Note: the PDK is modified. The flow below ran on ASAP7 with modified .lib files, in which the cells' delays, pin capacitances and power were randomly rescaled. The results are therefore not those of the original ASAP7. The other PDK files (.lef, .gds, wire RC) are unchanged.

--- src/rtl/bp_fe_queue_enqueuer_if.sv ---
// FE->BE queue enqueuer handshake bundle: fetch and exception inputs, flush, queue output, stall count.
// Exception codes: 0 instr_access_fault, 1 misaligned, 2 page_fault, 3 itlb_miss, 4 icache_miss.
interface bp_fe_queue_enqueuer_if #(
  parameter int unsigned vaddr_width_p               = 39,
  parameter int unsigned branch_metadata_fwd_width_p = 36
);
  localparam int unsigned fe_queue_width_lp = 1 + vaddr_width_p + 32 + branch_metadata_fwd_width_p;

  logic                                   flush_i;
  logic                                   fetch_v_i;
  logic [vaddr_width_p-1:0]               fetch_pc_i;
  logic [31:0]                            fetch_instr_i;
  logic [branch_metadata_fwd_width_p-1:0] fetch_meta_i;
  logic                                   fetch_yumi_o;
  logic                                   exc_v_i;
  logic [vaddr_width_p-1:0]               exc_vaddr_i;
  logic [2:0]                             exc_code_i;
  logic                                   exc_yumi_o;
  logic [fe_queue_width_lp-1:0]           fe_queue_o;
  logic                                   fe_queue_v_o;
  logic                                   fe_queue_ready_i;
  logic [31:0]                            stall_cnt_o;

  modport master (
    input  flush_i, fetch_v_i, fetch_pc_i, fetch_instr_i, fetch_meta_i,
    input  exc_v_i, exc_vaddr_i, exc_code_i, fe_queue_ready_i,
    output fetch_yumi_o, exc_yumi_o, fe_queue_o, fe_queue_v_o, stall_cnt_o
  );

  modport slave (
    output flush_i, fetch_v_i, fetch_pc_i, fetch_instr_i, fetch_meta_i,
    output exc_v_i, exc_vaddr_i, exc_code_i, fe_queue_ready_i,
    input  fetch_yumi_o, exc_yumi_o, fe_queue_o, fe_queue_v_o, stall_cnt_o
  );
endinterface

--- src/rtl/bp_fe_queue_enqueuer.sv ---
// FE->BE queue transmitter: els_p-entry circular buffer plus RUN/HOLD gate after exceptions.
// Optional backpressure counter enabled by BP_FE_QUEUE_STALL_CNT_EN.
module bp_fe_queue_enqueuer #(
  parameter int unsigned vaddr_width_p               = 39,
  parameter int unsigned branch_metadata_fwd_width_p = 36,
  parameter int unsigned els_p                       = 2
) (
  input logic                     clk_i,
  input logic                     reset_n_i,
  bp_fe_queue_enqueuer_if.master  fe
);
  localparam int unsigned payload_w_lp = vaddr_width_p + 32 + branch_metadata_fwd_width_p;
  localparam int unsigned msg_w_lp     = 1 + payload_w_lp;
  localparam int unsigned pad_w_lp     = payload_w_lp - vaddr_width_p - 3;
  localparam int unsigned ptr_w_lp     = $clog2(els_p);
  localparam int unsigned cnt_w_lp     = ptr_w_lp + 1;
  localparam logic [cnt_w_lp-1:0] els_lp = cnt_w_lp'(els_p);

  typedef enum logic {e_fe_fetch = 1'b0, e_fe_exception = 1'b1} msg_type_e;
  typedef enum logic {RUN, HOLD} state_e;

  state_e                state, state_n;
  logic [ptr_w_lp-1:0]   rd_ptr, wr_ptr;
  logic [cnt_w_lp-1:0]   count;
  logic [msg_w_lp-1:0]   mem [els_p];
  logic [msg_w_lp-1:0]   msg;
  logic                  valid, deq, space, enq;
  logic                  exc_yumi, fetch_yumi;

  assign valid = (count != '0) & ~fe.flush_i;
  assign deq   = valid & fe.fe_queue_ready_i;
  assign space = (count < els_lp) | deq;
  assign enq   = exc_yumi | fetch_yumi;

  // Exception payload sits in the low bits; the remaining union bits are zero.
  always_comb begin
    msg = '0;
    if (fe.exc_v_i) begin
      msg = {e_fe_exception, {pad_w_lp{1'b0}}, fe.exc_vaddr_i, fe.exc_code_i};
    end else begin
      msg = {e_fe_fetch, fe.fetch_pc_i, fe.fetch_instr_i, fe.fetch_meta_i};
    end
  end

  always_ff @(posedge clk_i or negedge reset_n_i) begin
    if (!reset_n_i) state <= RUN;
    else            state <= state_n;
  end

  // Yumis are gated by reset so nothing is consumed while the block is held in reset.
  always_comb begin
    state_n    = state;
    exc_yumi   = 1'b0;
    fetch_yumi = 1'b0;
    if ((state == RUN) && reset_n_i && space && !fe.flush_i) begin
      exc_yumi   = fe.exc_v_i;
      fetch_yumi = fe.fetch_v_i & ~fe.exc_v_i;
    end
    if (fe.flush_i)    state_n = RUN;
    else if (exc_yumi) state_n = HOLD;
  end

  always_ff @(posedge clk_i or negedge reset_n_i) begin
    if (!reset_n_i) begin
      rd_ptr <= '0;
      wr_ptr <= '0;
      count  <= '0;
      for (int unsigned i = 0; i < els_p; i++) mem[i] <= '0;
    end else if (fe.flush_i) begin
      rd_ptr <= '0;
      wr_ptr <= '0;
      count  <= '0;
    end else begin
      if (enq) begin
        mem[wr_ptr] <= msg;
        wr_ptr      <= wr_ptr + ptr_w_lp'(1);
      end
      if (deq) rd_ptr <= rd_ptr + ptr_w_lp'(1);
      count <= count + cnt_w_lp'(enq) - cnt_w_lp'(deq);
    end
  end

  assign fe.fe_queue_o   = mem[rd_ptr];
  assign fe.fe_queue_v_o = valid;
  assign fe.exc_yumi_o   = exc_yumi;
  assign fe.fetch_yumi_o = fetch_yumi;

`ifdef BP_FE_QUEUE_STALL_CNT_EN
  logic [31:0] stall_cnt;

  // Survives flush; only reset clears it.
  always_ff @(posedge clk_i or negedge reset_n_i) begin
    if (!reset_n_i) begin
      stall_cnt <= '0;
    end else if (valid && !fe.fe_queue_ready_i && (stall_cnt != '1)) begin
      stall_cnt <= stall_cnt + 32'd1;
    end
  end

  assign fe.stall_cnt_o = stall_cnt;
`else
  assign fe.stall_cnt_o = '0;
`endif
endmodule

--- src/flat_wrapper.sv ---
// flat-port wrapper written by rule: the top's interface ports become plain ports
module bp_fe_queue_enqueuer_flat 
#(
  parameter int unsigned vaddr_width_p               = 39,
  parameter int unsigned branch_metadata_fwd_width_p = 36,
  parameter int unsigned els_p                       = 2
)
  (clk_i, reset_n_i, fe_flush_i, fe_fetch_v_i, fe_fetch_pc_i, fe_fetch_instr_i, fe_fetch_meta_i, fe_exc_v_i, fe_exc_vaddr_i, fe_exc_code_i, fe_fe_queue_ready_i, fe_fetch_yumi_o, fe_exc_yumi_o, fe_fe_queue_o, fe_fe_queue_v_o, fe_stall_cnt_o);
  bp_fe_queue_enqueuer_if #(.vaddr_width_p(vaddr_width_p), .branch_metadata_fwd_width_p(branch_metadata_fwd_width_p)) fe_i ();
  input logic clk_i;
  input logic reset_n_i;
  input wire logic [$bits(fe_i.flush_i)-1:0] fe_flush_i;
  input wire logic [$bits(fe_i.fetch_v_i)-1:0] fe_fetch_v_i;
  input wire logic [$bits(fe_i.fetch_pc_i)-1:0] fe_fetch_pc_i;
  input wire logic [$bits(fe_i.fetch_instr_i)-1:0] fe_fetch_instr_i;
  input wire logic [$bits(fe_i.fetch_meta_i)-1:0] fe_fetch_meta_i;
  input wire logic [$bits(fe_i.exc_v_i)-1:0] fe_exc_v_i;
  input wire logic [$bits(fe_i.exc_vaddr_i)-1:0] fe_exc_vaddr_i;
  input wire logic [$bits(fe_i.exc_code_i)-1:0] fe_exc_code_i;
  input wire logic [$bits(fe_i.fe_queue_ready_i)-1:0] fe_fe_queue_ready_i;
  output wire logic [$bits(fe_i.fetch_yumi_o)-1:0] fe_fetch_yumi_o;
  output wire logic [$bits(fe_i.exc_yumi_o)-1:0] fe_exc_yumi_o;
  output wire logic [$bits(fe_i.fe_queue_o)-1:0] fe_fe_queue_o;
  output wire logic [$bits(fe_i.fe_queue_v_o)-1:0] fe_fe_queue_v_o;
  output wire logic [$bits(fe_i.stall_cnt_o)-1:0] fe_stall_cnt_o;
  assign fe_i.flush_i = fe_flush_i;
  assign fe_i.fetch_v_i = fe_fetch_v_i;
  assign fe_i.fetch_pc_i = fe_fetch_pc_i;
  assign fe_i.fetch_instr_i = fe_fetch_instr_i;
  assign fe_i.fetch_meta_i = fe_fetch_meta_i;
  assign fe_i.exc_v_i = fe_exc_v_i;
  assign fe_i.exc_vaddr_i = fe_exc_vaddr_i;
  assign fe_i.exc_code_i = fe_exc_code_i;
  assign fe_i.fe_queue_ready_i = fe_fe_queue_ready_i;
  assign fe_fetch_yumi_o = fe_i.fetch_yumi_o;
  assign fe_exc_yumi_o = fe_i.exc_yumi_o;
  assign fe_fe_queue_o = fe_i.fe_queue_o;
  assign fe_fe_queue_v_o = fe_i.fe_queue_v_o;
  assign fe_stall_cnt_o = fe_i.stall_cnt_o;
  bp_fe_queue_enqueuer #(.vaddr_width_p(vaddr_width_p), .branch_metadata_fwd_width_p(branch_metadata_fwd_width_p), .els_p(els_p)) u_core (.clk_i(clk_i), .reset_n_i(reset_n_i), .fe(fe_i));
endmodule
--- config.mk ---
export PLATFORM = asap7
export DESIGN_NAME = bp_fe_queue_enqueuer_flat
export DESIGN_NICKNAME = d
export VERILOG_FILES = /design/src/rtl/bp_fe_queue_enqueuer_if.sv /design/src/rtl/bp_fe_queue_enqueuer.sv /design/src/flat_wrapper.sv
export SDC_FILE = /design/constraint.sdc
export NUM_CORES = 1
export LEC_CHECK = 0
export ABC_CLOCK_PERIOD_IN_PS = 430
export CAP_MARGIN = 20
export CORE_MARGIN = 2
export CORE_UTILIZATION = 60
export CORNER = TC
export CTS_BUF_LIST = BUFx4_ASAP7_75t_R BUFx8_ASAP7_75t_R BUFx16f_ASAP7_75t_R
export DETAILED_ROUTE_END_ITERATION = 10
export DONT_BUFFER_PORTS = 1
export PLACE_DENSITY = 0.77
export REMOVE_ABC_BUFFERS = 1
export SKIP_LAST_GASP = 1
export SLEW_MARGIN = 20
export SYNTH_ARGS = -nofsm -noshare
export SYNTH_HDL_FRONTEND = slang
export SYNTH_SLANG_ARGS = --single-unit
export TC_NLDM_LIB_FILES = /design/modified/asap7sc7p5t_AO_RVT_TT_nldm_211120.lib /design/modified/asap7sc7p5t_INVBUF_RVT_TT_nldm_220122.lib /design/modified/asap7sc7p5t_OA_RVT_TT_nldm_211120.lib /design/modified/asap7sc7p5t_SIMPLE_RVT_TT_nldm_211120.lib /design/modified/asap7sc7p5t_SEQ_RVT_TT_nldm_220123.lib
--- constraint.sdc ---
# times in ps, capacitances in fF
create_clock -name clk_i -period 430 [get_ports clk_i]
set_input_delay 107.5 -clock clk_i [delete_from_list [all_inputs] [get_ports clk_i]]
set_output_delay 107.5 -clock clk_i [all_outputs]
set_load 2 [all_outputs]
--- asap7_excerpts/config.mk ---
# Some lines of asap7/config.mk
# The design's config.mk overrides what is set with ?=.
export DONT_USE_CELLS          = *x1p*_ASAP7* *xp*_ASAP7*
export DONT_USE_CELLS          += SDF* ICG*
export IO_PLACER_H             ?= M4
export IO_PLACER_V             ?= M5
export PLACE_DENSITY ?= 0.60
export MIN_ROUTING_LAYER       ?= M2
export MIN_CLK_ROUTING_LAYER   ?= M4
export MAX_ROUTING_LAYER       ?= M7
--- asap7_excerpts/tech.lef ---
# Some lines of asap7/lef/asap7_tech_1x_201209.lef
LAYER M2
  TYPE ROUTING ;
  DIRECTION HORIZONTAL ;
  WIDTH 0.018 ;
  PITCH 0.045 0.036 ;
END M2
LAYER M3
  TYPE ROUTING ;
  DIRECTION VERTICAL ;
  PITCH 0.036 ;
  WIDTH 0.018 ;
END M3
LAYER M4
  TYPE ROUTING ;
  DIRECTION HORIZONTAL ;
  PITCH 0.048 ;
  WIDTH 0.024 ;
END M4
LAYER M5
  TYPE ROUTING ;
  DIRECTION VERTICAL ;
  PITCH 0.048 ;
  WIDTH 0.024 ;
END M5
LAYER M6
  TYPE ROUTING ;
  DIRECTION HORIZONTAL ;
  PITCH 0.064 ;
  WIDTH 0.032 ;
END M6
LAYER M7
  TYPE ROUTING ;
  DIRECTION VERTICAL ;
  PITCH 0.064 ;
  WIDTH 0.032 ;
  TYPE ROUTING ;
  DIRECTION VERTICAL ;
END M7
# Some lines of asap7/lef/asap7sc7p5t_28_R_1x_220121a.lef
SITE asap7sc7p5t
  CLASS CORE ;
  SIZE 0.054 BY 0.270 ;
END asap7sc7p5t
--- asap7_excerpts/setRC.tcl ---
# Some lines of asap7/setRC.tcl
# kohm/um and fF/um, for estimates until the routed wires are extracted.
set_layer_rc -layer M2 -resistance 4.62311E-02 -capacitance 1.84542E-01
set_layer_rc -layer M3 -resistance 3.63251E-02 -capacitance 1.53955E-01
set_layer_rc -layer M4 -resistance 2.03083E-02 -capacitance 1.89434E-01
set_layer_rc -layer M5 -resistance 1.93005E-02 -capacitance 1.71593E-01
set_layer_rc -layer M6 -resistance 1.18619E-02 -capacitance 1.76146E-01
set_layer_rc -layer M7 -resistance 1.25311E-02 -capacitance 1.47030E-01
set_wire_rc -signal -resistance 3.23151E-02 -capacitance 1.73323E-01
set_wire_rc -clock -resistance 5.13971E-02 -capacitance 1.44549E-01
--- asap7_excerpts/modified/cells.lib ---
/* Modified .lib (not the original ASAP7 values) */
/* Excerpt of the modified library that the flow read. Cells: for some kinds of gate, the type with
   the most total area after synthesis of run 1. It also covers part of the worst setup path after
   layout of run 1. Delay tables are given for some arcs of that path, cut to the rows and columns
   near its slews and loads. The other tables are samples, cut to their first index points. Units
   and nominal conditions, the same in each file, are given once. Everything else is left out. */
/* /design/modified/asap7sc7p5t_AO_RVT_TT_nldm_211120.lib (modified) */
library (asap7sc7p5t_AO_RVT_TT_nldm_211120) {
  delay_model : table_lookup;
  capacitive_load_unit (1,ff);
  leakage_power_unit : "1pW";
  time_unit : "1ps";
  voltage_unit : "1V";
  nom_voltage : 0.7;
  lu_table_template (delay_template_7x7_x1) {
    variable_1 : input_net_transition;
    variable_2 : total_output_net_capacitance;
  }
  cell (AO21x1_ASAP7_75t_R) {
    area : 0.08748;
    leakage_power () {
      value : 101.92;
    }
    pin (Y) {
      direction : output;
      function : "(A1 * A2) + (B)";
      timing () {
        related_pin : "A1";
        timing_sense : positive_unate;
        timing_type : combinational;
        cell_rise (delay_template_7x7_x1) {
          index_1 ("5, 10");
          index_2 ("0.72, 1.44, 2.88");
          values ( \
            "13.1262, 15.7026, 20.3841", \
            "13.9984, 16.5735, 21.2507" \
          );
        }
      }
    }
    pin (A1) {
      direction : input;
      capacitance : 0.572706;
      rise_capacitance : 0.572706;
      fall_capacitance : 0.563903;
    }
    pin (A2) {
      direction : input;
      capacitance : 0.587121;
      rise_capacitance : 0.587121;
      fall_capacitance : 0.586698;
    }
    pin (B) {
      direction : input;
      capacitance : 0.587859;
      rise_capacitance : 0.581445;
      fall_capacitance : 0.587859;
    }
  }
}
/* /design/modified/asap7sc7p5t_INVBUF_RVT_TT_nldm_220122.lib (modified) */
library (asap7sc7p5t_INVBUF_RVT_TT_nldm_211120) {
  lu_table_template (delay_template_7x7_x1) {
    variable_1 : input_net_transition;
    variable_2 : total_output_net_capacitance;
  }
  cell (BUFx24_ASAP7_75t_R) {
    area : 0.4374;
    pin (Y) {
      direction : output;
      function : "A";
      timing () {
        related_pin : "A";
        timing_sense : positive_unate;
        timing_type : combinational;
        cell_rise (delay_template_7x7_x1) {
          index_1 ("40, 80");
          index_2 ("46.08, 92.16, 184.32, 368.64");
          values ( \
            "29.6219, 36.6108, 49.892, 76.1456", \
            "36.275, 43.3599, 56.636, 82.8876" \
          );
        }
      }
    }
    pin (A) {
      direction : input;
      capacitance : 2.25625;
      rise_capacitance : 2.25579;
      fall_capacitance : 2.25625;
    }
  }
  cell (BUFx2_ASAP7_75t_R) {
    area : 0.0729;
    leakage_power () {
      value : 90.0412;
    }
    pin (Y) {
      direction : output;
      function : "A";
    }
    pin (A) {
      direction : input;
      capacitance : 0.512908;
      rise_capacitance : 0.512908;
      fall_capacitance : 0.512861;
    }
  }
  cell (INVx1_ASAP7_75t_R) {
    area : 0.04374;
    leakage_power () {
      value : 47.0661;
    }
    pin (Y) {
      direction : output;
      function : "!A";
      timing () {
        related_pin : "A";
        timing_sense : negative_unate;
        timing_type : combinational;
        cell_rise (delay_template_7x7_x1) {
          index_1 ("5, 10, 20");
          index_2 ("0.72, 1.44");
          values ( \
            "7.04529, 10.0381", \
            "8.87335, 11.8482", \
            "11.8251, 15.574" \
          );
        }
      }
    }
    pin (A) {
      direction : input;
      capacitance : 0.880298;
      rise_capacitance : 0.880298;
      fall_capacitance : 0.879899;
    }
  }
}
/* /design/modified/asap7sc7p5t_OA_RVT_TT_nldm_211120.lib (modified) */
library (asap7sc7p5t_OA_RVT_TT_nldm_211120) {
  lu_table_template (delay_template_7x7_x1) {
    variable_1 : input_net_transition;
    variable_2 : total_output_net_capacitance;
  }
  power_lut_template (power_template_7x7_x1) {
    variable_1 : input_transition_time;
    variable_2 : total_output_net_capacitance;
  }
  cell (OA21x2_ASAP7_75t_R) {
    area : 0.10206;
    leakage_power () {
      value : 101.359;
    }
    pin (Y) {
      direction : output;
      function : "(A1 * B) + (A2 * B)";
      timing () {
        related_pin : "A1";
        timing_sense : positive_unate;
        timing_type : combinational;
        cell_rise (delay_template_7x7_x1) {
          index_1 ("160, 320");
          index_2 ("1.44, 2.88, 5.76");
          values ( \
            "45.0565, 48.6906, 54.6563", \
            "57.2464, 61.339, 67.7173" \
          );
        }
      }
      internal_power () {
        related_pin : "B";
        when : "(!A1 * A2)";
        rise_power (power_template_7x7_x1) {
          index_1 ("5, 10");
          index_2 ("1.44, 2.88, 5.76");
          values ( \
            "0.223122, 0.233904, 0.244843", \
            "0.218365, 0.228822, 0.240041" \
          );
        }
      }
    }
    pin (A1) {
      direction : input;
      capacitance : 0.571325;
      rise_capacitance : 0.563559;
      fall_capacitance : 0.571325;
    }
    pin (A2) {
      direction : input;
      capacitance : 0.602438;
      rise_capacitance : 0.601442;
      fall_capacitance : 0.602438;
    }
    pin (B) {
      direction : input;
      capacitance : 0.589834;
      rise_capacitance : 0.589834;
      fall_capacitance : 0.582064;
    }
  }
}
/* /design/modified/asap7sc7p5t_SIMPLE_RVT_TT_nldm_211120.lib (modified) */
library (asap7sc7p5t_SIMPLE_RVT_TT_nldm_211120) {
  lu_table_template (delay_template_7x7_x1) {
    variable_1 : input_net_transition;
    variable_2 : total_output_net_capacitance;
  }
  power_lut_template (power_template_7x7_x1) {
    variable_1 : input_transition_time;
    variable_2 : total_output_net_capacitance;
  }
  cell (AND2x2_ASAP7_75t_R) {
    area : 0.08748;
    leakage_power () {
      value : 100.357;
    }
    pin (Y) {
      direction : output;
      function : "(A * B)";
      timing () {
        related_pin : "A";
        timing_sense : positive_unate;
        timing_type : combinational;
        cell_rise (delay_template_7x7_x1) {
          index_1 ("5, 10");
          index_2 ("1.44, 2.88, 5.76");
          values ( \
            "12.9503, 15.3383, 19.4872", \
            "13.7575, 16.1383, 20.3033" \
          );
        }
      }
    }
    pin (A) {
      direction : input;
      capacitance : 0.565491;
      rise_capacitance : 0.565491;
      fall_capacitance : 0.550021;
    }
    pin (B) {
      direction : input;
      capacitance : 0.615797;
      rise_capacitance : 0.615449;
      fall_capacitance : 0.615797;
    }
  }
  cell (NAND2x1_ASAP7_75t_R) {
    area : 0.08748;
    leakage_power () {
      value : 76.6378;
    }
    pin (Y) {
      direction : output;
      function : "(!A) + (!B)";
      timing () {
        related_pin : "A";
        timing_sense : negative_unate;
        timing_type : combinational;
        cell_rise (delay_template_7x7_x1) {
          index_1 ("5, 10, 20");
          index_2 ("0.72, 1.44, 2.88");
          values ( \
            "5.81118, 7.47113, 10.7088", \
            "6.7718, 8.48624, 11.7131", \
            "8.82039, 10.5025, 13.7693" \
          );
        }
      }
      internal_power () {
        related_pin : "B";
        rise_power (power_template_7x7_x1) {
          index_1 ("5, 10");
          index_2 ("0.72, 1.44");
          values ( \
            "0.254002, 0.264106", \
            "0.24401, 0.251926" \
          );
        }
      }
    }
    pin (A) {
      direction : input;
      capacitance : 1.29714;
      rise_capacitance : 1.29714;
      fall_capacitance : 1.2497;
    }
    pin (B) {
      direction : input;
      capacitance : 1.29733;
      rise_capacitance : 1.29538;
      fall_capacitance : 1.29733;
    }
  }
  cell (NOR2x1_ASAP7_75t_R) {
    area : 0.08748;
    leakage_power () {
      value : 50.8789;
    }
    pin (Y) {
      direction : output;
      function : "(!A * !B)";
      timing () {
        related_pin : "A";
        timing_sense : negative_unate;
        timing_type : combinational;
        cell_rise (delay_template_7x7_x1) {
          index_1 ("5, 10");
          index_2 ("0.72, 1.44");
          values ( \
            "7.12204, 9.27502", \
            "8.27587, 10.4459" \
          );
        }
      }
    }
    pin (A) {
      direction : input;
      capacitance : 1.38188;
      rise_capacitance : 1.32997;
      fall_capacitance : 1.38188;
    }
    pin (B) {
      direction : input;
      capacitance : 1.40371;
      rise_capacitance : 1.40371;
      fall_capacitance : 1.4003;
    }
  }
  cell (OR5x1_ASAP7_75t_R) {
    area : 0.11664;
    leakage_power () {
      value : 53.0072;
    }
    pin (Y) {
      direction : output;
      function : "(A) + (B) + (C) + (D) + (E)";
      timing () {
        related_pin : "A";
        timing_sense : positive_unate;
        timing_type : combinational;
        cell_rise (delay_template_7x7_x1) {
          index_1 ("5, 10");
          index_2 ("0.72, 1.44, 2.88");
          values ( \
            "13.0676, 15.6246, 20.3207", \
            "14.4356, 16.9724, 21.6546" \
          );
        }
      }
    }
    pin (A) {
      direction : input;
      capacitance : 0.645826;
      rise_capacitance : 0.645826;
      fall_capacitance : 0.644121;
    }
    pin (B) {
      direction : input;
      capacitance : 0.587084;
      rise_capacitance : 0.572695;
      fall_capacitance : 0.587084;
    }
    pin (C) {
      direction : input;
      capacitance : 0.585008;
      rise_capacitance : 0.570206;
      fall_capacitance : 0.585008;
    }
    pin (D) {
      direction : input;
      capacitance : 0.585795;
      rise_capacitance : 0.571301;
      fall_capacitance : 0.585795;
    }
    pin (E) {
      direction : input;
      capacitance : 0.63243;
      rise_capacitance : 0.616886;
      fall_capacitance : 0.63243;
    }
  }
  cell (TIEHIx1_ASAP7_75t_R) {
    area : 0.04374;
    leakage_power () {
      value : 0.675161;
    }
    pin (H) {
      direction : output;
      function : "1";
    }
  }
  cell (XOR2x2_ASAP7_75t_R) {
    area : 0.16038;
    leakage_power () {
      value : 150.756;
    }
    pin (Y) {
      direction : output;
      function : "(A * !B) + (!A * B)";
      timing () {
        related_pin : "A";
        timing_sense : positive_unate;
        timing_type : combinational;
        when : "!B";
        cell_rise (delay_template_7x7_x1) {
          index_1 ("5, 10");
          index_2 ("1.44, 2.88, 5.76");
          values ( \
            "17.246, 20.1708, 25.1835", \
            "18.1491, 21.072, 26.0846" \
          );
        }
      }
    }
    pin (A) {
      direction : input;
      capacitance : 1.2063;
      rise_capacitance : 1.09928;
      fall_capacitance : 1.2063;
    }
    pin (B) {
      direction : input;
      capacitance : 1.27336;
      rise_capacitance : 1.27336;
      fall_capacitance : 1.26328;
    }
  }
}
/* /design/modified/asap7sc7p5t_SEQ_RVT_TT_nldm_220123.lib (modified) */
library (asap7sc7p5t_SEQ_RVT_TT_nldm_220123) {
  lu_table_template (delay_template_7x7) {
    variable_1 : input_net_transition;
    variable_2 : total_output_net_capacitance;
  }
  power_lut_template (passive_power_template_7x1) {
    variable_1 : input_transition_time;
  }
  cell (DFFASRHQNx1_ASAP7_75t_R) {
    area : 0.37908;
    leakage_power () {
      value : 199.103;
    }
    pin (QN) {
      direction : output;
      function : "IQN";
      timing () {
        related_pin : "CLK";
        timing_sense : non_unate;
        timing_type : rising_edge;
        cell_rise (delay_template_7x7) {
          index_1 ("10, 20, 40");
          index_2 ("1.44, 2.88, 5.76, 11.52");
          values ( \
            "59.9415, 68.7323, 83.2636, 108.271", \
            "63.4153, 72.1967, 86.7229, 111.751", \
            "69.1454, 77.938, 92.4684, 117.472" \
          );
        }
      }
    }
    pin (CLK) {
      direction : input;
      capacitance : 0.671204;
      rise_capacitance : 0.671204;
      fall_capacitance : 0.668589;
      internal_power () {
        when : "(!D * !RESETN * !SETN * !QN)";
        rise_power (passive_power_template_7x1) {
          index_1 ("5, 10, 20");
          values ( \
            "0.461934, 0.456907, 0.448464" \
          );
        }
      }
    }
    pin (D) {
      direction : input;
      capacitance : 0.814435;
      rise_capacitance : 0.814435;
      fall_capacitance : 0.810195;
    }
    pin (RESETN) {
      direction : input;
      capacitance : 1.0727;
      rise_capacitance : 1.0727;
      fall_capacitance : 1.06912;
    }
    pin (SETN) {
      direction : input;
      capacitance : 1.5652;
      rise_capacitance : 1.562;
      fall_capacitance : 1.5652;
    }
    ff (IQN,IQNN) {
      clear : "!SETN";
      clocked_on : "CLK";
      next_state : "!D";
      preset : "!RESETN";
    }
  }
}
The following results are with the modified .lib, not the original.
# After elaboration in Yosys (flattened, before gate mapping)
# Index checks and enable logic that the tools add are counted.
dict set report word_totals {
  register_bits 221
  input_bits 155
  out_inout_bits 143
}
dict set report classes {
  n_bitwise 10
  reduce_logical 10
  magnitude_cmp 4
  muxes 16
  addsub 4
}
# cell count
set op_table {}
lappend op_table {{2-to-1 mux 108 bit} 5}
lappend op_table {{bitwise mux 216 bit} 1}
lappend op_table {{demux 108 bit (select 1 bit)} 1}
lappend op_table {{2-to-1 mux 1 bit} 8}
lappend op_table {{nonzero test 2 bit} 4}
lappend op_table {{>= comparator 2 bit (second input constant)} 2}
lappend op_table {{logical AND 1 bit} 4}
lappend op_table {{NOT 1 -> 2 bit} 2}
lappend op_table {{AND 1 bit} 3}
lappend op_table {{NOT 1 bit} 3}
lappend op_table {{adder 1 bit (second input constant)} 2}
lappend op_table {{adder 2 x 1 -> 2 bit} 1}
lappend op_table {{< comparator 2 x 1 -> 1 bit (second input constant)} 1}
lappend op_table {{< comparator 2 bit (second input constant)} 1}
lappend op_table {{2-to-1 mux 2 bit} 1}
lappend op_table {{bitwise OR 1 bit} 2}
lappend op_table {{AND reduction 2 bit} 1}
lappend op_table {{subtractor 2 x 1 -> 2 bit} 1}
lappend op_table {{zero test 1 bit} 1}

# Longest topological paths before layout
# Gate-level depths: netlist of run 1.
dict set report depth {
  depth_word 11
  depth_mapped 8
  depth_no_buf 4
}

# Worst setup path after synthesis of run 1
# OpenSTA, ideal clock, no wires.
dict set report synth_path {
  path_kind {input to output}
  startpoint {in fe_exc_v_i}
  endpoint {out fe_fetch_yumi_o}
  arrival_ps 199.3
  path_stages 4
  setup_slack_ps 123.2
  path_cell_list {BUFx2 INVx1 BUFx2 AND3x1}
}
dict set report synth_between {
  elab_chain_cells 3
}
# element line_no
set synth_lines {}
lappend synth_lines {{start, declared} flat_wrapper.sv:17} ;# input wire logic [$bits(fe_i.exc_v_i)-1:0] fe_exc_v_i;
lappend synth_lines {{NOT 1 bit} bp_fe_queue_enqueuer.sv:57} ;# fetch_yumi = fe.fetch_v_i & ~fe.exc_v_i;
lappend synth_lines {{AND 1 bit} bp_fe_queue_enqueuer.sv:57}
lappend synth_lines {{2-to-1 mux 1 bit} bp_fe_queue_enqueuer.sv:55} ;# if ((state == RUN) && reset_n_i && space && !fe.flush_i) begin
lappend synth_lines {{end, declared} flat_wrapper.sv:21} ;# output wire logic [$bits(fe_i.fetch_yumi_o)-1:0] fe_fetch_yumi_o;
# No other way between the ends.

# Worst setup path in the final report of run 1
dict set report layout_path {
  startpoint {reg u_core.rd_ptr}
  endpoint {out fe_fe_queue_o[10]}
}
dict set report layout_between {
  elab_chain_cells 4
}
# element line_no
set layout_lines {}
lappend layout_lines {{start, declared} bp_fe_queue_enqueuer.sv:23} ;# logic [ptr_w_lp-1:0] rd_ptr, wr_ptr;
lappend layout_lines {{start signal, assigned} bp_fe_queue_enqueuer.sv:78} ;# if (deq) rd_ptr <= rd_ptr + ptr_w_lp'(1);
lappend layout_lines {{NOT 1 -> 2 bit (implied by the code)} bp_fe_queue_enqueuer.sv:83} ;# assign fe.fe_queue_o = mem[rd_ptr];
lappend layout_lines {{2-to-1 mux 108 bit (implied by the code) (3 in series)} bp_fe_queue_enqueuer.sv:83}
lappend layout_lines {{end, declared} flat_wrapper.sv:23} ;# output wire logic [$bits(fe_i.fe_queue_o)-1:0] fe_fe_queue_o;
# No other way between the ends. The select of a mux whose other input is x is not followed.

# Use of the excerpt's cells after synthesis of run 1
# cell_type count total_area_um2
set synth_cells_by_type {}
lappend synth_cells_by_type {DFFASRHQNx1 221 83.777}
lappend synth_cells_by_type {OA21x2 258 26.331}
lappend synth_cells_by_type {NAND2x1 261 22.832}
lappend synth_cells_by_type {AO21x1 111 9.710}
lappend synth_cells_by_type {AND2x2 109 9.535}
lappend synth_cells_by_type {BUFx2 83 6.051}
lappend synth_cells_by_type {NOR2x1 68 5.949}
lappend synth_cells_by_type {INVx1 114 4.986}
lappend synth_cells_by_type {OR5x1 4 0.467}
lappend synth_cells_by_type {XOR2x2 1 0.160}
lappend synth_cells_by_type {TIEHIx1 1 0.044}
lappend synth_cells_by_type {{other types (11)} 56 5.861}
lappend synth_cells_by_type {total 1287 175.704}

# Worst setup path after layout of run 1, arc by arc
# Extracted parasitics: loads include the wires, and delays are computed at the effective capacitance, not at the whole load.
dict set report layout_path_start {
  path_kind {register to output}
  launch_clock_arrival_ps 60.7
}
# cell_type arc edge_in_out input_wire_delay_ps input_transition_ps fanout output_load_fF arc_delay_ps t_out_ps
set layout_arcs {}
lappend layout_arcs {DFFASRHQNx1 {CLK -> QN} {rise -> rise} 0.0 10.2 4 5.14 80.0 140.8}
lappend layout_arcs {BUFx24 {A -> Y} {rise -> rise} 0.1 62.0 126 133.19 31.3 172.2}
lappend layout_arcs {OA21x2 {A1 -> Y} {rise -> rise} 91.2 285.5 1 2.61 57.7 321.1}
dict set report layout_path_end {
  arrival_ps 321.7
  required_ps 322.5
  setup_slack_ps 0.8
}

The following results are with the modified .lib, not the original.
==> out/summary.json, run 1 <==
{
  "post_route_cells_drive_above_1_share": 0.299,
  "cts-root-buf": "BUFx4_ASAP7_75t_R",
  "synth_cell_type_count": 22,
  "rows": 62,
  "fin_tns_setup_ps": 0,
  "global_route_wire_length_before_repair_um": 5500,
  "grt_remaining_overflow": 0,
  "multi_input_combinational_cell_area_um2": 76.3,
  "max_clock_skew_ps": 4.28,
  "min_period_over_period": 0.998,
  "power.switching_fraction": 0.259,
  "pwr-share-seq": 0.511,
  "status": "complete, no violations",
  "power.total_mw": 3.06,
  "initial_drc_count": 252,
  "layout.core_utilization": 0.673,
  "post_drt_via_cell_ratio": 6.90,
  "die_width_um": 21.1,
  "clk-insertion-delay-late_ps": 61,
  "slowest_delay_ps": 80,
  "min_path_type": "in -> async",
  "ys_seq_elements": 221,
  "largest_net_degree_at_the_start_of_global_routing": 225,
  "critical_path.endpoint_type": "output port",
  "initial_core_util": 0.617,
  "drt_wl_total_um": 3560,
  "cp_max_fo": 126,
  "synth.yosys.seq_area_share": 0.477,
  "maxSlewHeadroom": 0.108,
  "final_cell_area_um2": 192,
  "ctsResizeCount": 0,
  "final_antenna_net_count": 0,
  "layout.cells.most_common": "NAND2x1_ASAP7_75t_R",
  "finalSetupViolations": 0,
  "routabilityCongestion": 0.537,
  "grtUsageTotal": 0.0932,
  "cp_num_buf_inv": 1,
  "power_density_mw_per_mm2": 15900,
  "cp_data_required_time_ps": 323,
  "area_delta_synth_final_pct": 9.12,
  "top_library_cells_by_usage_in_the_layout_fill_and_taps_aside": "NAND2x1_ASAP7_75t_R, OA21x2_ASAP7_75t_R, DFFASRHQNx1_ASAP7_75t_R, TIEHIx1_ASAP7_75t_R, INVx1_ASAP7_75t_R",
  "max-vdd-ir-drop_uv": 6820,
  "post_synth.cell_area_avg_um2": 0.137,
  "htree_levels": 2,
  "cts.path.max_buffers": 3,
  "placed_area_um2": 182,
  "timing.critical_path.from_type": "flip-flop",
  "timing_worst_setup_path_type": "reg -> out",
  "timing.fmax_mhz": 2330,
  "detail_route.drc_violations": 0,
  "antenna_diode_count": 0,
  "tritoncts": "done",
  "rsz0062_at_grt": "false",
  "grt_pass1_vias": 10200,
  "numClockSinks": 221,
  "final_nets": 1619,
  "preCtsSetupSlack_ps": 81.7,
  "p_switching_mw": 0.792,
  "m3_track_utilization_from_global_routing": 0.174,
  "grt_util_m2": 0.194,
  "via_count": 11100,
  "use_m4": 0.0548,
  "postCtsSetupRepairBufs": 0,
  "power.share.clock": 0.228,
  "postCtsHoldBufs": 0,
  "critical-path-top-delay-family": "flip-flops",
  "total_leakage_power_nw": 88.1,
  "worst_ep_arrival_time_ps": 322,
  "clkSlewWorstSetupHoldPaths_ps": 11,
  "post_drt_wl_per_cell_um": 2.21,
  "worst-slew-pin-transition_ps": 286,
  "reg2reg_depth": 5,
  "synthCells": 1287,
  "finalWorstSetupSlack_ps": 0.830,
  "combPwrFrac": 0.260,
  "gr-max-usage-layer": "M2",
  "crit_cells": 2,
  "chain_of_cells_forming_the_critical_path": "BUFx24 -> OA21x2",
  "floorplan.core_area_um2": 285,
  "finalCriticalPeriod_ps": 429,
  "critical-path-slowest-cell": "DFFASRHQNx1_ASAP7_75t_R",
  "final-max-slew-violation-count": 0,
  "firstDrtPassIters": 4,
  "detailed_place_hpwl_um": 2460,
  "number_of_endpoints_with_negative_hold_slack_in_the_final_report": 0,
  "dieHeight_um": 21.1,
  "floorplan.io_pins": 298,
  "fillerInstances": 1501,
  "port_buffers": 0,
  "yosys_warnings": 1,
  "cts_buffers": 35,
  "drv_cap": 0,
  "post_synth_instance_area_um2": 176,
  "die-area_um2": 446,
  "sequential_cell_area_um2": 83.8,
  "pint_mw": 2.26
}
-- Yosys cell counts (all sizes together) --
| cell | n | area [um^2] |
|---|---|---|
| OR2 | 2 | 0.175 |
| INV | 114 | 4.99 |
| AO21 | 111 | 9.71 |
| OA21 | 258 | 26.3 |
| OR5 | 4 | 0.467 |
| AND2 | 109 | 9.54 |
| NOR2 | 68 | 5.95 |
| NAND2 | 261 | 22.8 |
| AOI21 | 2 | 0.233 |
| XOR2 | 1 | 0.160 |
| OA211 | 1 | 0.117 |
| AO32 | 2 | 0.233 |
| AND4 | 2 | 0.204 |
| BUF | 125 | 10.5 |
| DFFASRHQN | 221 | 83.8 |
| TIEHI | 1 | 0.0437 |
| OR4 | 1 | 0.102 |
| AND3 | 3 | 0.262 |
| TIELO | 1 | 0.0437 |
-- layout make-up --
class	count	share of cell area
Clock inverter	7	0.00228
Inverter	114	0.0262
Timing Repair Buffer	14	0.0146
Multi-Input combinational cell	825	0.398
Clock buffer	51	0.0454
Tie cell	253	0.0577
Tap cell	124	0.0189
Sequential cell	221	0.437
-- worst paths after layout --
check                                start           endpoint  slack [ps]
setup / recovery             u_core.rd_ptr  fe_fe_queue_o[10]         0.8
hold / removal                   reset_n_i     u_core.mem[11]          21
setup reg to reg           u_core.count[1]     u_core.mem[96]         106
hold reg to reg             u_core.mem[12]     u_core.mem[12]          68
max in group asynchronous        reset_n_i     u_core.mem[92]         272
min in group clk_i              fe_flush_i    u_core.count[1]          40
-- power by group through the flow --
stage / clock network, mW / logic, mW / registers, mW
finish: 0.697 / 0.795 / 1.56
global route: 0.725 / 0.835 / 1.57
CTS: 0.702 / 0.784 / 1.56
floorplan: 0 / 0.741 / 1.58
detailed placement: 0 / 0.781 / 1.58
global placement: 0 / 0.773 / 1.58
-- metrics by stage --
stage                     cells  hold slack (ps)
after CTS                  1607             30.1
after floorplan            1413             66.4
after global routing       1609             16.4
after detailed placement   1549             67.8
final                      1609             20.5
after global placement     1549             68.0
-- per-layer routing --
layer  wire length (um)  share of wire  vias to the layer above
M7                    0              0                        -
M6                    0              0                        0
M5                  237          0.067                        0
M4                  512           0.14                      235
M3                 1620           0.45                      763
M2                 1190           0.34                     5971
M1                    -              -                     4140
-- registers in the layout, summed over array words and instances (netlist names) --
signal	flops
u_core.mem	216
u_core.count	2
u_core.rd_ptr	1
u_core.state	1
u_core.wr_ptr	1
-- kinds of logic after synthesis --
group / count (synthesis) / share of synthesized area
AO/OA/AOI/OAI: 374 / 0.208
AND/OR/NAND/NOR: 450 / 0.225
XOR/XNOR: 1 / 0.000913
other: 2 / 0.000498
buffers and inverters: 239 / 0.0884
flip-flops: 221 / 0.477
Power figures use the tool's default switching activity.
==> inputs of run 2 (changes only) <==
--- a/config.mk
+++ b/config.mk
@@ -5,7 +5,7 @@
 export SDC_FILE = /design/constraint.sdc
 export NUM_CORES = 1
 export LEC_CHECK = 0
-export ABC_CLOCK_PERIOD_IN_PS = 430
+export ABC_CLOCK_PERIOD_IN_PS = 530
 export CAP_MARGIN = 20
 export CORE_MARGIN = 2
 export CORE_UTILIZATION = 60
==> constraint.sdc (replaced) <==
# times in ps, capacitances in fF
create_clock -name clk_i -period 530 [get_ports clk_i]
set_input_delay 132.5 -clock clk_i [delete_from_list [all_inputs] [get_ports clk_i]]
set_output_delay 132.5 -clock clk_i [all_outputs]
set_load 2 [all_outputs]
The following results are with the modified .lib, not the original.
==> run 2 against run 1 <==
Sequential power fell by 19%; non-clock buffer count rose by 6; register-to-register slack improved by 100 ps; die area did not move; count of clock-buffer cells in the layout did not move; total power fell by 19%; sequential cell count did not move; first-iteration DRC count rose by 27%; global-route usage barely moved; via count barely moved; clock skew fell by 0.47 ps; clock power fell by 21%.
==> out/summary.json, run 2 (synthesis results as in run 1) <==
{
  "status": "complete, no violations",
  "final_antenna_net_count": {"value": 0, "change": "unchanged"},
  "cp_data_required_time": {"value": 398, "unit": "ps", "change": "+75 ps"},
  "die-area": {"value": 446, "unit": "um^2", "change": "unchanged"},
  "power.total": {"value": 2.46, "unit": "mW", "change": "-19%"},
  "ctsResizeCount": {"value": 0, "change": "unchanged"},
  "die_width": {"value": 21.1, "unit": "um", "change": "unchanged"},
  "placed_area": {"value": 182, "unit": "um^2", "change": "about the same"},
  "final.hold.worst_slack": {"value": 46.8, "unit": "ps", "change": "+26.3 ps"},
  "sequential_cell_area": {"value": 83.8, "unit": "um^2", "change": "unchanged"},
  "via_count": {"value": 11100, "change": "-0.090%"},
  "postCtsSetupRepairBufs": {"value": 0, "change": "unchanged"},
  "preCtsSetupSlack": {"value": 138, "unit": "ps", "change": "+56.4 ps"},
  "floorplan.core_area": {"value": 285, "unit": "um^2", "change": "unchanged"},
  "worst_ep_arrival_time": {"value": 321, "unit": "ps", "change": "about the same"},
  "power_density": {"value": 12900, "unit": "mW/mm^2", "change": "-19%"},
  "post_drt_via_cell_ratio": {"value": 6.90, "change": "about the same"},
  "multi_input_combinational_cell_area": {"value": 76.3, "unit": "um^2", "change": "unchanged"},
  "grtUsageTotal": {"value": 0.0932, "change": "about the same"},
  "global_route_wire_length_before_repair": {"value": 5480, "unit": "um", "change": "-0.35%"},
  "final_nets": {"value": 1624, "change": "+0.31%"},
  "total_leakage_power": {"value": 87.9, "unit": "nW", "change": "-0.27%"},
  "finalSetupViolations": {"value": 0, "change": "unchanged"},
  "layout.cells.most_common": "NAND2x1_ASAP7_75t_R",
  "htree_levels": {"value": 2, "change": "unchanged"},
  "numClockSinks": {"value": 221, "change": "unchanged"},
  "max_clock_skew": {"value": 3.81, "unit": "ps", "change": "-0.467 ps"},
  "dieHeight": {"value": 21.1, "unit": "um", "change": "unchanged"},
  "sum_of_m3_wire_segment_lengths_after_detailed_routing": {"value": 1580, "unit": "um", "change": "-2.0%"},
  "clk-insertion-delay-late": {"value": 60, "unit": "ps", "change": "about the same"},
  "timing.critical_path.from_type": "flip-flop",
  "post_drt_wl_per_cell": {"value": 2.22, "unit": "um", "change": "+0.22%"},
  "floorplan.io_pins": {"value": 298, "change": "unchanged"},
  "postCtsHoldBufs": {"value": 0, "change": "unchanged"},
  "min_period_over_period": 0.855,
  "finalCriticalPeriod_ps": 453,
  "finalWorstSetupSlack": {"value": 76.9, "unit": "ps", "change": "+76.0 ps"},
  "drv_cap": {"value": 0, "change": "unchanged"},
  "reg_top3": "u_core.mem (216), u_core.count (2)",
  "final_cell_area": {"value": 192, "unit": "um^2", "change": "-0.11%"},
  "detailed_place_hpwl": {"value": 2520, "unit": "um", "change": "+2.3%"},
  "area_delta_synth_final_pct": 9.00,
  "timing_worst_setup_path_type": "reg -> out",
  "timing.fmax_mhz": 2210,
  "cts.path.max_buffers": {"value": 3, "change": "unchanged"},
  "cts-root-buf": "BUFx4_ASAP7_75t_R",
  "final-max-slew-violation-count": {"value": 0, "change": "unchanged"},
  "grt_pass1_vias": {"value": 10100, "change": "-0.66%"},
  "critical_path.endpoint_type": "output port",
  "initial_core_util": {"value": 0.617, "change": "unchanged"},
  "max-vdd-ir-drop": {"value": 5210, "unit": "uV", "change": "-24%"},
  "fillerInstances": {"value": 1572, "change": "+4.7%"},
  "largest_net_degree_at_the_start_of_global_routing": {"value": 225, "change": "unchanged"},
  "register_containing_the_most_flip_flops_in_the_final_layout": "u_core.mem",
  "min_path_type": "in -> async",
  "drt_wl_total": {"value": 3570, "unit": "um", "change": "+0.22%"},
  "post_route_cells_drive_above_1_share": {"value": 0.299, "change": "unchanged"},
  "grt_remaining_overflow": {"value": 0, "change": "unchanged"},
  "layout.core_utilization": {"value": 0.673, "change": "-0.000717"},
  "worst-slew-pin-transition": {"value": 319, "unit": "ps", "change": "+33.0 ps"},
  "rows": {"value": 62, "change": "unchanged"},
  "detail_route.drc_violations": {"value": 0, "change": "unchanged"},
  "maxSlewHeadroom": {"value": 0.00435, "change": "-0.103"},
  "routabilityCongestion": {"value": 0.543, "change": "+1.1%"},
  "number_of_endpoints_with_negative_hold_slack_in_the_final_report": {"value": 0, "change": "unchanged"},
  "wl_m4": {"value": 514, "unit": "um", "change": "+0.39%"},
  "cts_buffers": {"value": 34, "change": "-2.9%"},
  "largest_register_ffs": {"value": 216, "change": "unchanged"},
  "cp_max_fo": {"value": 122, "change": "-3.2%"},
  "rsz0062_at_grt": "false",
  "detail_route.wirelength.m2": {"value": 1210, "unit": "um", "change": "+1.1%"},
  "initial_drc_count": {"value": 320, "change": "+27%"},
  "clkSlewWorstSetupHoldPaths": {"value": 11, "unit": "ps", "change": "about the same"},
  "tritoncts": "done",
  "antenna_diode_count": {"value": 0, "change": "unchanged"},
  "firstDrtPassIters": {"value": 4, "change": "unchanged"},
  "top_library_cells_by_usage_in_the_layout_fill_and_taps_aside": "NAND2x1_ASAP7_75t_R, OA21x2_ASAP7_75t_R, DFFASRHQNx1_ASAP7_75t_R, TIEHIx1_ASAP7_75t_R, INVx1_ASAP7_75t_R",
  "port_buffers": {"value": 0, "change": "unchanged"}
}
[run 2: per-layer routing]
layer,part of all wire,GRT usage,up-vias
M1,-,-,4145
M2,0.34,0.194,5975
M3,0.44,0.170,752
M4,0.14,0.0567,227
M5,0.073,0.0428,0
M6,0,0,0
M7,0,0,-
[run 2: report_power, final]
part	switching, mW	internal [mW]	leakage, nW	total (mW)
logic	0.267	0.376	52.5	0.644
registers	0.145	1.12	27.6	1.27
clock network	0.219	0.332	7.87	0.551
total	0.631	1.83	87.9	2.46
[run 2: worst paths after layout]
check	slack [ps]	startpoint	cells after the start	end
hold reg to reg	68	u_core.mem[44]	2	u_core.mem[44]
max in group asynchronous	371	reset_n_i	1	u_core.mem[211]
setup / recovery	77	u_core.rd_ptr	2	fe_fe_queue_o[89]
setup reg to reg	208	u_core.count[1]	5	u_core.mem[3]
hold / removal	47	reset_n_i	0	u_core.mem[127]
min in group clk_i	64	fe_flush_i	1	u_core.count[1]
[run 2: cell type report]
| cell class | instances | area share |
|---|---|---|
| clock buffer | 51 | 0.0454 |
| tie | 253 | 0.0578 |
| inverter | 114 | 0.0262 |
| tap | 124 | 0.0189 |
| sequential | 221 | 0.437 |
| clock inverter | 1 | 0.000305 |
| timing repair buffer | 20 | 0.0155 |
| multi-input combinational | 825 | 0.398 |
[run 2: through the flow]
step	std cells	setup TNS, ps
2_1_floorplan	1413	-120394
3_3_place_gp	1555	0
3_5_place_dp	1555	0
4_1_cts	1607	0
5_1_grt	1609	0
6_report	1609	0
[run 2: critical path: stages (launching register included)]
cell and delay [ps]:
DFFASRHQNx1_ASAP7_75t_R 66, BUFx10_ASAP7_75t_R 32, OA21x2_ASAP7_75t_R 61
==> inputs of run 3 (changes only) <==
--- a/config.mk
+++ b/config.mk
@@ -7,6 +7,7 @@
 export LEC_CHECK = 0
 export ABC_CLOCK_PERIOD_IN_PS = 530
 export CAP_MARGIN = 20
+export CORE_ASPECT_RATIO = 0.7
 export CORE_MARGIN = 2
 export CORE_UTILIZATION = 60
 export CORNER = TC
The following results are with the modified .lib, not the original.
==> run 3 against run 2 <==
Critical path type unchanged; non-clock buffer count increased by 1; via count increased by 1.3%; first-iteration DRC count decreased by 10%; count of clock-buffer cells in the layout decreased by 1; final cell count decreased by 0.93%; worst hold slack got worse by 6.1 ps; core utilization decreased by 0.20 points; critical path depth increased by 2; total power increased by 0.28%; clock power about the same; largest cell class unchanged; global-route usage increased by 0.16 points; sequential share of layout area about the same.
==> out/summary.json, run 3 (synthesis results as in run 1) <==
{
  "final_antenna_net_count": {"value": 0, "change": "unchanged"},
  "routabilityCongestion": {"value": 0.536, "change": "-1.2%"},
  "worst-slew-pin-transition": {"value": 274, "unit": "ps", "change": "-44.3 ps"},
  "power_density": {"value": 12900, "unit": "mW/mm^2", "change": "+0.21%"},
  "postCtsHoldBufs": {"value": 0, "change": "unchanged"},
  "largest_net_degree_at_the_start_of_global_routing": {"value": 225, "change": "unchanged"},
  "cts-root-buf": "BUFx4_ASAP7_75t_R",
  "antenna_diode_count": {"value": 0, "change": "unchanged"},
  "layout.cells.most_common": "NAND2x1_ASAP7_75t_R",
  "fin_tns_setup": {"value": 0, "unit": "ps", "change": "unchanged"},
  "floorplan.core_area": {"value": 286, "unit": "um^2", "change": "+0.38%"},
  "tritoncts": "done",
  "rows": {"value": 52, "change": "-16%"},
  "floorplan.io_pins": {"value": 298, "change": "unchanged"},
  "postCtsSetupRepairBufs": {"value": 0, "change": "unchanged"},
  "cp_max_fo": {"value": 62, "change": "-49%"},
  "cell_count_after_placement": {"value": 1535, "change": "-1.3%"},
  "finalWorstSetupSlack": {"value": 103, "unit": "ps", "change": "+26.5 ps"},
  "via_count": {"value": 11200, "change": "+1.3%"},
  "timing.fmax": {"value": 2340, "unit": "MHz", "change": "+6.2%"},
  "cts_buffers": {"value": 31, "change": "-8.8%"},
  "finalCriticalPeriod": {"value": 427, "unit": "ps", "change": "-26.5 ps"},
  "fillerInstances": {"value": 1518, "change": "-3.4%"},
  "grt_remaining_overflow": {"value": 0, "change": "unchanged"},
  "post_drt_wl_per_cell": {"value": 2.28, "unit": "um", "change": "+3.0%"},
  "number_of_endpoints_with_negative_hold_slack_in_the_final_report": {"value": 0, "change": "unchanged"},
  "final.hold.worst_slack": {"value": 40.7, "unit": "ps", "change": "-6.09 ps"},
  "timing.critical_path.from_type": "flip-flop",
  "wl_m4": {"value": 475, "unit": "um", "change": "-7.6%"},
  "placed_area": {"value": 181, "unit": "um^2", "change": "-0.22%"},
  "min_path_type": "in -> async",
  "detail_route.wirelength.m2": {"value": 1200, "unit": "um", "change": "-0.25%"},
  "cts.path.max_buffers": {"value": 3, "change": "unchanged"},
  "chain_of_cells_forming_the_critical_path": "BUFx6f -> BUFx24 -> NAND2x1 -> OA21x2",
  "die-area": {"value": 448, "unit": "um^2", "change": "+0.49%"},
  "critical-path-slowest-cell": "DFFASRHQNx1_ASAP7_75t_R",
  "drv_cap": {"value": 0, "change": "unchanged"},
  "top_layer_used": "M5",
  "firstDrtPassIters": {"value": 3, "change": "-1"},
  "maxSlewHeadroom": {"value": 0.143, "change": "+0.139"},
  "clk-insertion-delay-late": {"value": 66, "unit": "ps", "change": "+6 ps"},
  "clkSlewWorstSetupHoldPaths": {"value": 12, "unit": "ps", "change": "about the same"},
  "critical_path.endpoint_type": "output port",
  "layout.core_utilization": {"value": 0.671, "change": "-0.00203"},
  "final_cell_area": {"value": 192, "unit": "um^2", "change": "about the same"},
  "cp_data_required_time": {"value": 398, "unit": "ps", "change": "about the same"},
  "grtUsageTotal": {"value": 0.0948, "change": "+0.00161"},
  "top_library_cells_by_usage_in_the_layout_fill_and_taps_aside": "NAND2x1_ASAP7_75t_R, OA21x2_ASAP7_75t_R, DFFASRHQNx1_ASAP7_75t_R, TIEHIx1_ASAP7_75t_R, INVx1_ASAP7_75t_R",
  "power.total": {"value": 2.47, "unit": "mW", "change": "+0.28%"},
  "global_route_wire_length_before_repair": {"value": 5580, "unit": "um", "change": "+1.7%"},
  "ctsResizeCount": {"value": 0, "change": "unchanged"},
  "preCtsSetupSlack": {"value": 145, "unit": "ps", "change": "+7.05 ps"},
  "detail_route.drc_violations": {"value": 0, "change": "unchanged"},
  "min_period_over_period": {"value": 0.805, "change": "-0.0501"},
  "largest_register_ffs": {"value": 216, "change": "unchanged"},
  "final-max-slew-violation-count": {"value": 0, "change": "unchanged"},
  "initial_drc_count": {"value": 288, "change": "-10%"},
  "area_delta_synth_final": {"value": 9.09, "unit": "%", "change": "about the same"},
  "grt_pass1_vias": {"value": 10200, "change": "+1.1%"},
  "detailed_place_hpwl": {"value": 2540, "unit": "um", "change": "+0.88%"},
  "die_width": {"value": 24.5, "unit": "um", "change": "+16%"},
  "reg_top3": "u_core.mem (216), u_core.count (2)",
  "initial_core_util": {"value": 0.615, "change": "-0.00233"},
  "htree_levels": {"value": 1, "change": "-1"},
  "layoutNonFillerInstCount": {"value": 1594, "change": "-0.93%"},
  "finalSetupViolations": {"value": 0, "change": "unchanged"},
  "status": "complete, no violations",
  "post_route_cells_drive_above_1_share": {"value": 0.301, "change": "+0.00235"},
  "numClockSinks": {"value": 221, "change": "unchanged"},
  "final_nets": {"value": 1622, "change": "-0.12%"},
  "post_drt_via_cell_ratio": {"value": 7.06, "change": "+2.3%"},
  "slowest_delay": {"value": 72, "unit": "ps", "change": "+7 ps"},
  "rsz0062_at_grt": "false",
  "port_buffers": {"value": 0, "change": "unchanged"},
  "total_leakage_power": {"value": 89.1, "unit": "nW", "change": "+1.4%"},
  "dieHeight": {"value": 18.3, "unit": "um", "change": "-13%"},
  "register_containing_the_most_flip_flops_in_the_final_layout": "u_core.mem",
  "max_clock_skew": {"value": 4.75, "unit": "ps", "change": "+0.939 ps"},
  "timing_worst_setup_path_type": "reg -> out",
  "worst_ep_arrival_time": {"value": 294, "unit": "ps", "change": "-27 ps"},
  "max-vdd-ir-drop": {"value": 3590, "unit": "uV", "change": "-31%"},
  "drt_wl_total": {"value": 3640, "unit": "um", "change": "+2.0%"},
  "sum_of_m3_wire_segment_lengths_after_detailed_routing": {"value": 1650, "unit": "um", "change": "+3.9%"}
}
run 3: layout make-up:
type	count	area, um^2	area share
tap	104	3.03	0.0158
multi-input combinational	825	76.3	0.398
timing repair buffer	21	3.59	0.0187
tie	253	11.1	0.0577
sequential	221	83.8	0.437
clock inverter	6	0.350	0.00183
clock buffer	50	8.53	0.0445
inverter	114	5.02	0.0262
run 3: path summary, 6_finish.rpt:
check,startpoint,to,slack [ps],cells after the start
setup / recovery,u_core.rd_ptr,fe_fe_queue_o[77],103,4
hold / removal,reset_n_i,u_core.mem[127],41,0
min in group clk_i,fe_flush_i,u_core.count[1],57,1
setup reg to reg,u_core.count[1],u_core.mem[118],203,5
hold reg to reg,u_core.mem[39],u_core.mem[39],68,2
max in group asynchronous,reset_n_i,u_core.mem[89],325,2
run 3: layer usage:
metal,global-route usage,vias to the layer above
M4,0.0487,263
M1,-,4148
M5,0.0463,0
M2,0.203,6072
M3,0.174,764
M6,0,0
M7,0,-
run 3: power breakdown:
| group | switching [mW] | internal, mW | total [mW] | leakage (nW) |
|---|---|---|---|---|
| combinational | 0.270 | 0.377 | 0.648 | 53.6 |
| sequential | 0.145 | 1.12 | 1.27 | 27.6 |
| clock | 0.227 | 0.327 | 0.554 | 7.92 |
| total | 0.642 | 1.83 | 2.47 | 89.1 |
run 3: critical path, delay by kind of cell, from the launching register on:
kind                   cells  cell delay, ps
AO/OA/AOI/OAI              1              24
buffers and inverters      2              57
flip-flops                 1              72
AND/OR/NAND/NOR            1              18
